===== config.mk =====
export PLATFORM = asap7
export DESIGN_NAME = falcon_seq_ctrl
export DESIGN_NICKNAME = d
export VERILOG_FILES = /design/src/rtl/falcon_seq_ctrl.sv
export SDC_FILE = /design/constraint.sdc
export NUM_CORES = 1
export LEC_CHECK = 0
export ABC_AREA = 1
export BUFFER_PORTS_ARGS = -buffer_cell BUFx4_ASAP7_75t_R
export CAP_MARGIN = 5
export CORE_MARGIN = 1.2
export CORE_UTILIZATION = 30
export CORNER = BC
export CTS_BUF_LIST = BUFx4_ASAP7_75t_R BUFx8_ASAP7_75t_R
export CTS_CLUSTER_DIAMETER = 20
export DETAILED_ROUTE_END_ITERATION = 10
export PLACE_DENSITY = 0.55
export SYNTH_ARGS = -nofsm -noshare
export SYNTH_HDL_FRONTEND = slang
export SYNTH_SLANG_ARGS = --single-unit

===== constraint.sdc =====
# times in ps, capacitances in fF
create_clock -name clk -period 254 [get_ports clk]
set_input_delay 38.1 -clock clk [delete_from_list [all_inputs] [get_ports clk]]
set_output_delay 38.1 -clock clk [all_outputs]
set_load 0.5 [all_outputs]

===== src/rtl/falcon_seq_ctrl.sv =====
// Host/core sequencer for tt_um_falcon: loads operand bytes, starts the core, waits with timeout,
// then hands result bytes back over the uio pins with a strobe/ack handshake.
module falcon_seq_ctrl #(
    parameter int IN_BYTES  = 8,
    parameter int OUT_BYTES = 4,
    parameter int TIMEOUT   = 1023
) (
    input  logic       clk,
    input  logic       rst_n,
    input  logic       ena,
    input  logic [7:0] host_data,
    input  logic       host_stb,
    input  logic       host_ack,
    output logic       core_wr_en,
    output logic [3:0] core_addr,
    output logic [7:0] core_wdata,
    output logic       core_start,
    input  logic       core_done,
    input  logic [7:0] core_rdata,
    output logic [7:0] res_data,
    output logic       res_valid,
    output logic       busy,
    output logic       err,
    output logic [7:0] uio_oe_ctrl
);

    typedef enum logic [2:0] {
        S_IDLE,
        S_LOAD,
        S_START,
        S_BUSY,
        S_DRAIN,
        S_ABORT
    } state_t;

    localparam logic [4:0] IN_LAST  = 5'(IN_BYTES - 1);
    localparam logic [4:0] OUT_LAST = 5'(OUT_BYTES - 1);
    localparam logic [9:0] TMO      = 10'(TIMEOUT);

    state_t     state;
    logic [4:0] cnt;
    logic [9:0] tmr;

    logic stb_p0, stb_p1, stb_p2;
    logic ack_p0, ack_p1, ack_p2;
    logic stb_ev, ack_ev;

    // Synchronizer: p0/p1 are the 2-FF stage, p2 holds the previous value for edge detection
    always_ff @(posedge clk or negedge rst_n) begin
        if (!rst_n) begin
            stb_p0 <= 1'b0;
            stb_p1 <= 1'b0;
            stb_p2 <= 1'b0;
            ack_p0 <= 1'b0;
            ack_p1 <= 1'b0;
            ack_p2 <= 1'b0;
        end else begin
            stb_p0 <= host_stb;
            stb_p1 <= stb_p0;
            stb_p2 <= stb_p1;
            ack_p0 <= host_ack;
            ack_p1 <= ack_p0;
            ack_p2 <= ack_p1;
        end
    end

    assign stb_ev = stb_p1 & ~stb_p2;
    assign ack_ev = ack_p1 & ~ack_p2;

    always_ff @(posedge clk or negedge rst_n) begin
        if (!rst_n) begin
            state       <= S_IDLE;
            cnt         <= 5'd0;
            tmr         <= 10'd0;
            core_wr_en  <= 1'b0;
            core_addr   <= 4'd0;
            core_wdata  <= 8'd0;
            core_start  <= 1'b0;
            res_data    <= 8'd0;
            res_valid   <= 1'b0;
            busy        <= 1'b0;
            err         <= 1'b0;
            uio_oe_ctrl <= 8'h00;
        end else begin
            core_wr_en <= 1'b0;
            core_start <= 1'b0;
            // With ena low everything except the strobe pulses is frozen and events are lost
            if (ena) begin
                case (state)
                    S_IDLE: begin
                        if (stb_ev) begin
                            core_wr_en <= 1'b1;
                            core_addr  <= 4'd0;
                            core_wdata <= host_data;
                            cnt        <= 5'd1;
                            err        <= 1'b0;
                            busy       <= 1'b1;
                            state      <= S_LOAD;
                        end
                    end
                    S_LOAD: begin
                        if (stb_ev) begin
                            core_wr_en <= 1'b1;
                            core_addr  <= cnt[3:0];
                            core_wdata <= host_data;
                            if (cnt == IN_LAST) begin
                                cnt   <= 5'd0;
                                state <= S_START;
                            end else begin
                                cnt <= cnt + 5'd1;
                            end
                        end
                    end
                    S_START: begin
                        core_start <= 1'b1;
                        core_addr  <= 4'd0;
                        tmr        <= 10'd0;
                        state      <= S_BUSY;
                    end
                    S_BUSY: begin
                        tmr <= tmr + 10'd1;
                        if (core_done) begin
                            cnt         <= 5'd0;
                            core_addr   <= 4'd0;
                            res_valid   <= 1'b0;
                            uio_oe_ctrl <= 8'hFC;
                            state       <= S_DRAIN;
                        end else if (tmr == TMO) begin
                            err         <= 1'b1;
                            uio_oe_ctrl <= 8'h00;
                            state       <= S_ABORT;
                        end
                    end
                    S_DRAIN: begin
                        // A cleared res_valid means core_addr already points at the next byte
                        if (!res_valid) begin
                            res_data  <= core_rdata;
                            res_valid <= 1'b1;
                        end else if (ack_ev) begin
                            res_valid <= 1'b0;
                            if (cnt == OUT_LAST) begin
                                cnt         <= 5'd0;
                                core_addr   <= 4'd0;
                                uio_oe_ctrl <= 8'h00;
                                busy        <= 1'b0;
                                state       <= S_IDLE;
                            end else begin
                                cnt       <= cnt + 5'd1;
                                core_addr <= cnt[3:0] + 4'd1;
                            end
                        end
                    end
                    S_ABORT: begin
                        uio_oe_ctrl <= 8'h00;
                        busy        <= 1'b0;
                        state       <= S_IDLE;
                    end
                    default: state <= S_IDLE;
                endcase
            end
        end
    end

endmodule


==> results of run 1 <==
## through the flow
step	instances	hold slack, ps	power (mW)
finish	489	3.78	1.43
global route	489	2.46	1.50
CTS	489	4.11	1.45
detailed placement	479	31.3	1.29
global placement	479	31.1	1.29
floorplan	355	21.2	1.11
## worst min path at each step
stage                         endpoint  slack [ps]  cells past startpoint
2_1_floorplan         ack_p0$_DFF_PN0_          21                      0
3_3_place_gp          ack_p1$_DFF_PN0_          31                      1
3_5_place_dp          stb_p1$_DFF_PN0_          31                      1
4_1_cts               stb_p0$_DFF_PN0_           4                      2
5_1_grt        res_data[7]$_DFFE_PN0P_           2                      1
6_report       res_data[7]$_DFFE_PN0P_           4                      1
## final cells by class
type                       count  area, um2
tie                           52       2.27
clock buffer                   5      0.510
timing repair buffer          55       5.54
multi-input combinational    182       18.8
inverter                      56       2.65
clock inverter                 3      0.233
sequential                    50       19.0
tap                           86       2.51
fill                         689       85.2
## state kept, by name (all words and copies together) (netlist names)
name         count
state            3
uio_oe_ctrl      1
core_start       1
res_data         8
cnt              5
ack_p0           1
busy             1
core_wdata       8
stb_p0           1
stb_p2           1
core_wr_en       1
core_addr        4
res_valid        1
err              1
tmr             10
ack_p2           1
stb_p1           1
ack_p1           1
## power by group
group,internal (mW),switching [mW]
clock network,0.0544,0.104
logic,0.359,0.371
registers,0.432,0.111
## cell families (layout without fill, tap and decap cells)
family,count (synthesis),after routing,synth area share (%)
buffers and inverters,71,119,9.98
XOR/XNOR,4,4,1.52
AO/OA/AOI/OAI,71,71,18.0
AND/OR/NAND/NOR,107,107,25.3
flip-flops,50,50,45.0
other,2,52,0.208
## cell usage after synthesis (2+ instances only)
cell type,n,area (um2)
AND2x2,2,0.175
XOR2x2,3,0.481
NAND3x1,4,0.642
INVx1,50,2.19
BUFx6f,2,0.292
OAI22x1,3,0.437
NOR2x1,44,3.85
OAI21x1,24,2.80
NOR2x2,2,0.292
BUFx2,8,0.583
NAND2x2,7,1.02
DFFASRHQNx1,50,19.0
NAND2x1,28,2.45
AO21x1,28,2.45
INVx2,3,0.175
BUFx3,4,0.350
AOI21x1,12,1.40
AND3x1,13,1.14
OA21x2,3,0.306
NOR3x1,3,0.481
## critical path: stages (launching register included)
cell and delay [ps]:
DFFASRHQNx1 69, INVx6 17, NOR2x2 20, NAND3x2 21
AND3x1 46, NAND2x2 22, OAI21x1 14
## metal layers
metal / part of all wire [%] / GRT usage [%]
M2: 42 / 10.8
M3: 46 / 9.16
M4: 8.1 / 2.35
M5: 3.3 / 1.41
M6: 0 / 0
M7: 0 / 0
## timing repair
action / in CTS / in global routing
hold endpoints to repair: 2 / 0
hold buffers: 2 / 0
resized for setup: 0 / 0
## cell usage in the layout (no fill, tap or decap)
| cell | instances |
|---|---|
| BUFx4 | 57 |
| INVx1 | 50 |
| DFFASRHQNx1 | 50 |
| TIEHIx1 | 50 |
| NOR2x1 | 44 |
| NAND2x1 | 28 |
| AO21x1 | 28 |
| OAI21x1 | 24 |
| AND3x1 | 13 |
| AOI21x1 | 12 |
| NAND2x2 | 7 |
| INVx2 | 4 |
| NAND3x1 | 4 |
| XOR2x2 | 3 |
| NOR3x1 | 3 |
| OAI22x1 | 3 |
| OA21x2 | 3 |
| AND2x2 | 2 |
| NOR2x2 | 2 |
| INVx5 | 2 |
| INVx3 | 2 |
| TIELOx1 | 2 |
| BUFx2 | 2 |
| AND4x1 | 1 |
| INVx6 | 1 |
| NAND3x2 | 1 |
| XNOR2x2 | 1 |
| OR2x2 | 1 |
| OR4x1 | 1 |
| AOI211x1 | 1 |
| BUFx3 | 1 |
==> results.py, run 1 <==
metrics = {
    "synth": {
        "synth_seq_cells": 50,
        "yosysWarnings": 1,
        "synth-async-reset-ratio_pct": 100,
        "synth_cells": 305,
        "yosysUniqueCellTypes": 32,
        "synth_flop_cell": "DFFASRHQNx1",
        "avgSynthCellArea_um2": 0.138,
        "seq_area_frac_synth_pct": 45.0,
        "syn_area_um2": 42.1,
    },
    "sta": {
        "rsz0062_at_grt": "no",
        "drv_slew": 0,
        "skew_ps": 2.97,
        "tightest_slew_ps": 109,
        "slew_headroom_pct": 66.0,
        "final.period_utilization_pct": 89.5,
        "final.setup.tns_ps": 0,
        "layout_setup_ws_ps": 26.6,
        "finalHoldViolations": 0,
        "setup_viol": 0,
        "max_clock_freq_mhz": 4400,
        "fin_crit_ps": 227,
    },
    "power_and_ir_drop": {
        "ir_worst_vdd_uv": 5200,
        "p_leak_nw": 23.7,
        "p_per_area_mw_per_mm2": 27800,
    },
    "cells_and_area": {
        "design_area_um2": 51.5,
        "antenna_cells": 0,
        "post-route-util_pct": 37.7,
        "syn2layout_area_growth_pct": 22.4,
        "nets": 424,
        "drive_gt1_share_pct": 22.1,
    },
    "setup_path": {
        "critPathKind": "reg2reg",
        "crit_end": "cnt[4]$_DFFE_PN0P_",
        "reg2reg_depth": 6,
        "cp.required_ps": 286,
        "cp-start-kind": "flop",
        "r2r-end": "cnt[4]$_DFFE_PN0P_",
        "critPathCaptureType": "flop",
        "crit_start": "state[2]$_DFFE_PN0P_",
        "worstPathArrival_ps": 259,
        "ff2ff_setup_slack_ps": 27,
        "reg2reg_from": "state[2]$_DFFE_PN0P_",
        "crit_path_max_fanout": 6,
    },
    "grt": {
        "grt_pass1_wl_mm": 1.24,
        "grt_overflow_total": 0,
        "grt_pass1_vias": 2599,
        "grt_max_degree": 51,
        "grt.total_usage_pct": 4.83,
    },
    "floorplanning": {
        "start_util_pct": 30.8,
        "dieArea_um2": 203,
        "die_y_um": 14.2,
        "die-width_um": 14.2,
        "pin_count": 55,
        "core_area_um2": 137,
        "row_count": 43,
    },
    "placed_design": {
        "dp_hpwl_um": 579,
        "pre_cts_ws_ps": 31.5,
        "port_buffers": 52,
        "finalWeightedCongestion": 0.558,
        "dpl-instance-area_um2": 50.6,
    },
    "cts": {
        "clockBufferDepth": 2,
        "cts_buffers": 5,
        "cts_root_buf": "BUFx4",
        "clk_pin_slew_worst_paths_ps": 23,
        "cts_tree": "built",
        "cts_setup_buffers": 0,
        "clock_latency_ps": 45,
        "htree_num_levels": 2,
        "cts.sinks": 50,
    },
    "routing": {
        "via_per_inst": 5.55,
        "wl_per_cell_um": 1.53,
        "via_count": 2712,
        "first_pass_iters": 5,
        "wl_m3_um": 348,
        "route.detailed.drc": 0,
        "wirelength_m2_um": 313,
        "drtIter0Drc": 36,
        "wirelength_um": 749,
        "route.antenna.remaining_nets": 0,
        "m4_length_um": 61,
    },
    "worst_hold_path": {
        "min_path_type": "in2async",
    },
    "run_status": {
        "status": "finished clean",
    },
    "job": {
        "max_cap_viol_count": 0,
    },
}
Note: power is estimated with default switching activity, not from simulation.
==> inputs of run 2 (changes only) <==
--- a/config.mk
+++ b/config.mk
@@ -5,14 +5,14 @@
 export SDC_FILE = /design/constraint.sdc
 export NUM_CORES = 1
 export LEC_CHECK = 0
-export ABC_AREA = 1
 export BUFFER_PORTS_ARGS = -buffer_cell BUFx4_ASAP7_75t_R
 export CAP_MARGIN = 5
-export CORE_MARGIN = 1.2
+export CORE_MARGIN = 0.5
 export CORE_UTILIZATION = 30
 export CORNER = BC
 export CTS_BUF_LIST = BUFx4_ASAP7_75t_R BUFx8_ASAP7_75t_R
 export CTS_CLUSTER_DIAMETER = 20
+export CTS_CLUSTER_SIZE = 8
 export DETAILED_ROUTE_END_ITERATION = 10
 export PLACE_DENSITY = 0.55
 export SYNTH_ARGS = -nofsm -noshare
==> run 2 against run 1 <==
First-iteration DRC count increased by 78%. Core utilization increased by 1.4 points. Routed wire length decreased by 12%. Critical endpoint is now uio_oe_ctrl[6]$_DFFE_PN0P_. Largest power group unchanged.
==> results.py, run 2 <==
metrics = {
    "routing": {
        "via_per_inst": 5.75,
        "route.detailed.drc": 0,
        "wl_per_cell_um": 1.46,
        "first_pass_iters": 3,
        "drtIter0Drc": 64,
        "route.antenna.remaining_nets": 0,
        "via_count": 2591,
        "wirelength_um": 657,
    },
    "cells_and_area": {
        "design_area_um2": 48.6,
        "layout.cells.non_filler": 451,
        "drive_gt1_share_pct": 31.7,
        "multi_input_area_um2": 15.9,
        "largest_reg_flops": 10,
        "final_common_cell": "BUFx4",
        "fill_cells": 623,
        "largest_register": "tmr",
        "seq_area_um2": 19.0,
        "nets": 390,
        "reg_top3": "tmr: 10 flops, core_wdata: 8 flops, res_data: 8 flops",
        "final_cell_mix": "57 x BUFx4, 50 x DFFASRHQNx1, 50 x TIEHIx1",
        "antenna_cells": 0,
        "syn2layout_area_growth_pct": 27.0,
    },
    "cts": {
        "htree_num_levels": 2,
        "cts.sinks": 50,
        "clock_latency_ps": 45,
        "post_cts_resized": 0,
        "cts_tree": "built",
        "clk_pin_slew_worst_paths_ps": 22,
        "cts_root_buf": "BUFx4",
        "cts_buffers": 5,
        "clockBufferDepth": 2,
    },
    "synth": {
        "avgSynthCellArea_um2": 0.143,
        "yosysTopAreaCellShare_pct": 49.5,
        "seq_area_frac_synth_pct": 49.5,
        "ys_top_cells_by_area": "DFFASRHQNx1 50%, INVx1 5.0%, AO21x1 4.8%",
        "synth_cells": 267,
        "synth_simple_gate_area_share_pct": 20.0,
        "yosysWarnings": 1,
        "synth_flop_cell": "DFFASRHQNx1",
        "syn_area_um2": 38.3,
        "synth_seq_cells": 50,
        "synth_compound_area_share_pct": 20.8,
        "yosysUniqueCellTypes": 33,
        "synth_comb_area_leader": "compound AO/OA/AOI/OAI gates",
        "netlist_top_cells_count": "50 x DFFASRHQNx1, 44 x INVx1, 21 x AO21x1",
        "yosysTopAreaCell": "DFFASRHQNx1",
        "synthAdderAreaFrac_pct": 0,
        "yosysMostFrequentCell": "DFFASRHQNx1",
        "synth-xor-area-share_pct": 0.838,
        "synth-async-reset-ratio_pct": 100,
    },
    "setup_path": {
        "critPathCaptureType": "flop",
        "crit_family": "simple AND/OR/NAND/NOR gates",
        "crit_path_max_fanout": 7,
        "max_stage_delay_ps": 58,
        "reg2reg_depth": 5,
        "path_cells": "OR4x2 -> OR4x2 -> AND2x4 -> OR4x1 -> AOI22x1",
        "worst_path_most_repeated_cell": "OR4x2",
        "cp-start-kind": "flop",
        "cp.required_ps": 285,
        "cp_slowest_cell": "DFFASRHQNx1",
        "worstPathBufferInverterCount": 0,
        "critPathKind": "reg2reg",
        "cp.depth": 5,
        "worstPathArrival_ps": 254,
    },
    "sta": {
        "hold_ws_ps": 2.48,
        "rsz0062_at_grt": "no",
        "final.setup.tns_ps": 0,
        "slew_headroom_pct": 64.2,
        "fin_crit_ps": 224,
        "setup_viol": 0,
        "skew_ps": 3.83,
        "tightest_slew_ps": 114,
        "max_clock_freq_mhz": 4470,
        "drv_slew": 0,
        "final.period_utilization_pct": 88.0,
        "finalHoldViolations": 0,
    },
    "grt": {
        "grt_overflow_total": 0,
        "grt_pass1_vias": 2486,
        "grt_pass1_wl_mm": 1.14,
        "grt.total_usage_pct": 5.70,
        "grt_max_degree": 51,
    },
    "power_and_ir_drop": {
        "p_per_area_mw_per_mm2": 29200,
        "total_power_mw": 1.42,
        "p_leak_nw": 22.0,
        "ir_worst_vdd_uv": 6880,
    },
    "floorplanning": {
        "core_area_um2": 124,
        "die_y_um": 12.3,
        "start_util_pct": 30.8,
        "row_count": 41,
        "pin_count": 55,
        "die-width_um": 12.3,
        "dieArea_um2": 151,
    },
    "placed_design": {
        "dpl-instance-area_um2": 47.5,
        "placed_cells": 441,
        "dp_hpwl_um": 495,
        "port_buffers": 52,
        "finalWeightedCongestion": 0.532,
    },
    "run_status": {
        "status": "finished clean",
    },
    "job": {
        "max_cap_viol_count": 0,
    },
    "worst_hold_path": {
        "min_path_type": "in2async",
    },
}
## run 2: cell count changes in the layout (fill, tap and decap cells not counted), moves of 8 or more
cell	previous run	this run
OR3x1	0	13
OA21x2	3	11
NAND2x1	28	10
OAI21x1	24	8
OR4x1	1	9
NOR2x1	44	16
AND2x2	2	12
## run 2: layer usage
metal	wire, um	track usage (%)	vias up
M4	45	1.65	25
M3	307	10.7	129
M6	0	0	0
M5	19	1.80	0
M7	0	0	-
M1	-	-	1028
M2	284	14.0	1409
## run 2: final cells by class
type,count,area share [%]
Timing Repair Buffer,62,12.7
Tie cell,52,4.68
Tap cell,82,4.92
Sequential cell,50,39.0
Multi-Input combinational cell,153,32.8
Inverter,44,3.96
Clock inverter,3,0.990
Clock buffer,5,1.05
## run 2: worst register-to-register path: cells and delay by family (launching register included)
family | cells | stage delay [ps]
flip-flops | 1 | 58
AO/OA/AOI/OAI | 1 | 13
AND/OR/NAND/NOR | 4 | 139
## run 2: power by group
part	leakage [nW]	internal, mW	switching (mW)	total, mW
combinational	15.8	0.409	0.309	0.718
sequential	5.62	0.433	0.108	0.541
clock	0.589	0.0563	0.106	0.162
total	22.0	0.899	0.522	1.42
## run 2: timing repair
action                     in CTS  in global routing
setup buffers                   0                  0
setup endpoints to repair       0                  0
hold endpoints to repair        2                  0
hold buffers                    2                  0
## run 2: final timing paths
kind | startpoint | endpoint | slack [ps]
min | rst_n | tmr[7]$_DFFE_PN0P_ | 2
min reg2reg | stb_p0$_DFF_PN0_ | stb_p1$_DFF_PN0_ | 27
min in group clk | host_stb | stb_p0$_DFF_PN0_ | 7
max | tmr[1]$_DFFE_PN0P_ | uio_oe_ctrl[6]$_DFFE_PN0P_ | 30
max reg2reg | tmr[1]$_DFFE_PN0P_ | uio_oe_ctrl[6]$_DFFE_PN0P_ | 30
max in group asynchronous | rst_n | res_valid$_DFFE_PN0P_ | 219
## run 2: kinds of logic (layout without fill, tap and decap cells)
family	Yosys count	after routing
flip-flops	50	50
AND/OR/NAND/NOR	82	82
AO/OA/AOI/OAI	69	69
other	2	52
buffers and inverters	62	114
XOR/XNOR	2	2
## run 2: metrics by stage
stage / worst slack, ps / utilization [%]
4_1_cts: 31.9 / 39.1
3_5_place_dp: 35.3 / 38.2
2_1_floorplan: 42.0 / -
3_3_place_gp: 36.8 / 38.2
5_1_grt: 24.4 / 39.1
6_report: 30.4 / 39.1
==> inputs of run 3 (changes only) <==
--- a/config.mk
+++ b/config.mk
@@ -7,6 +7,8 @@
 export LEC_CHECK = 0
 export BUFFER_PORTS_ARGS = -buffer_cell BUFx4_ASAP7_75t_R
 export CAP_MARGIN = 5
+export CELL_PAD_IN_SITES_DETAIL_PLACEMENT = 0
+export CELL_PAD_IN_SITES_GLOBAL_PLACEMENT = 1
 export CORE_MARGIN = 0.5
 export CORE_UTILIZATION = 30
 export CORNER = BC
@@ -14,7 +16,7 @@
 export CTS_CLUSTER_DIAMETER = 20
 export CTS_CLUSTER_SIZE = 8
 export DETAILED_ROUTE_END_ITERATION = 10
-export PLACE_DENSITY = 0.55
+export PLACE_DENSITY = 0.64
 export SYNTH_ARGS = -nofsm -noshare
 export SYNTH_HDL_FRONTEND = slang
 export SYNTH_SLANG_ARGS = --single-unit
==> run 3 against run 2 <==
Register-to-register slack barely moved. Core utilization fell by 0.059 points. Non-clock buffer count rose by 2. Sequential power barely moved. Combinational power rose by 0.7%. Final area fell by 0.15%. Critical path type unchanged. Largest power group unchanged.
==> results.py, run 3 (synthesized netlist as in run 2, its figures left out) <==
metrics = {
    "run_status": {
        "status": "finished clean",
    },
    "cells_and_area": {
        "syn2layout_area_growth_pct": 26.9,
        "layout.cells.non_filler": 453,
        "drive_gt1_share_pct": 32.1,
        "largest_register": "tmr",
        "post-route-util_pct": 39.0,
        "largest_reg_flops": 10,
        "antenna_cells": 0,
        "design_area_um2": 48.6,
        "fill_cells": 651,
        "final_common_cell": "BUFx4",
        "final_cell_mix": "57 x BUFx4, 50 x DFFASRHQNx1, 50 x TIEHIx1",
        "reg_top3": "tmr: 10 flops, core_wdata: 8 flops, res_data: 8 flops",
        "nets": 392,
    },
    "cts": {
        "cts.sinks": 50,
        "post_cts_resized": 0,
        "htree_num_levels": 2,
        "clk_pin_slew_worst_paths_ps": 22,
        "cts_buffers": 5,
        "cts_root_buf": "BUFx4",
        "clockBufferDepth": 2,
        "clock_latency_ps": 44,
        "cts_tree": "built",
    },
    "sta": {
        "rsz0062_at_grt": "no",
        "slew_headroom_pct": 66.7,
        "skew_ps": 3.42,
        "layout_setup_ws_ps": 29.2,
        "setup_viol": 0,
        "hold_ws_ps": 2.16,
        "finalHoldViolations": 0,
        "final.period_utilization_pct": 88.5,
        "final.setup.tns_ps": 0,
        "tightest_slew_ps": 106,
        "max_clock_freq_mhz": 4450,
        "fin_crit_ps": 225,
        "drv_slew": 0,
    },
    "placed_design": {
        "placed_cells": 443,
        "pre_cts_ws_ps": 32.6,
        "dpl-instance-area_um2": 47.7,
        "finalWeightedCongestion": 0.530,
        "port_buffers": 52,
        "dp_hpwl_um": 506,
    },
    "setup_path": {
        "worstPathArrival_ps": 255,
        "critPathKind": "reg2reg",
        "reg2reg_depth": 4,
        "critPathCaptureType": "flop",
        "cp.required_ps": 285,
        "cp-start-kind": "flop",
        "r2r-end": "cnt[4]$_DFFE_PN0P_",
        "ff2ff_setup_slack_ps": 29,
        "crit_path_max_fanout": 11,
        "reg2reg_from": "state[2]$_DFFE_PN0P_",
    },
    "floorplanning": {
        "die_y_um": 12.3,
        "start_util_pct": 30.8,
        "dieArea_um2": 151,
        "pin_count": 55,
        "die-width_um": 12.3,
        "core_area_um2": 124,
        "row_count": 41,
    },
    "power_and_ir_drop": {
        "combPwrFrac_pct": 50.9,
        "total_power_mw": 1.42,
        "p_seq_share_pct": 38.2,
        "ir_worst_vdd_uv": 8210,
        "p_leak_nw": 22.2,
        "p_per_area_mw_per_mm2": 29300,
        "power.switching_mw": 0.519,
        "internal_power_mw": 0.901,
        "clkPwrFrac_pct": 10.9,
        "switching_share_pct": 36.5,
    },
    "routing": {
        "via_count": 2584,
        "route.antenna.remaining_nets": 0,
        "first_pass_iters": 2,
        "route.detailed.drc": 0,
        "via_per_inst": 5.70,
        "m4_length_um": 51,
        "wirelength_um": 674,
        "drtIter0Drc": 20,
        "wl_per_cell_um": 1.49,
        "wirelength_m2_um": 297,
        "wl_m3_um": 306,
        "dr.max_layer_used": "M5",
    },
    "grt": {
        "grt_pass1_vias": 2441,
        "grt_pass1_wl_mm": 1.14,
        "grt_overflow_total": 0,
        "grt_max_degree": 51,
        "grt.total_usage_pct": 5.80,
    },
    "job": {
        "max_cap_viol_count": 0,
    },
    "worst_hold_path": {
        "min_path_type": "in2async",
    },
}
run 3: changes by cell type in the layout (fill, tap and decap cells not counted), sizes merged:
cell / previous run / this run
INV: 46 / 47
CKINVDC: 1 / 0
BUF: 67 / 69
run 3: worst max path at each step:
stage / cells past startpoint / endpoint / slack, ps / from
after floorplan: 5 / uio_oe_ctrl[6]$_DFFE_PN0P_ / 42 / tmr[0]$_DFFE_PN0P_
after global placement: 4 / cnt[4]$_DFFE_PN0P_ / 35 / state[2]$_DFFE_PN0P_
after detailed placement: 4 / cnt[4]$_DFFE_PN0P_ / 33 / state[2]$_DFFE_PN0P_
after CTS: 4 / cnt[4]$_DFFE_PN0P_ / 29 / state[2]$_DFFE_PN0P_
after global routing: 4 / cnt[4]$_DFFE_PN0P_ / 23 / state[2]$_DFFE_PN0P_
final: 4 / cnt[4]$_DFFE_PN0P_ / 29 / state[2]$_DFFE_PN0P_
run 3: area by class of cell:
type                    instances  area [um2]  share of cell area (%)
clock buffers                   5       0.510                    1.05
clock inverters                 3       0.233                   0.480
well taps                      82        2.39                    4.92
inverters                      44        1.92                    3.96
flip-flops and latches         50        19.0                    39.0
repair buffers                 64        6.33                    13.0
tie cells                      52        2.27                    4.68
multi-input cells             153        15.9                    32.8
run 3: worst max-delay path, stage by stage (launching register included):
cell	delay, ps
DFFASRHQNx1	70
OA211x2	46
OR4x1	50
OR4x1	36
OAI21x1	6
run 3: what timing repair did:
action                                  in CTS  in global routing
hold buffers                                 2                  0
endpoints found under the setup margin       0                  0
hold endpoints to repair                     2                  0
setup buffers                                0                  0
run 3: power by group through the flow:
stage | registers [mW] | logic [mW] | clock network [mW]
floorplan | 0.526 | 0.530 | 0
global placement | 0.552 | 0.725 | 0
detailed placement | 0.552 | 0.726 | 0
CTS | 0.544 | 0.728 | 0.162
global route | 0.553 | 0.760 | 0.167
finish | 0.542 | 0.723 | 0.155
run 3: per-layer routing:
metal  GRT usage [%]  up-vias
M2              13.8     1426
M5              1.69        0
M6                 0        0
M4              2.37       20
M3              10.8      106
M7                 0        -
M1                 -     1032
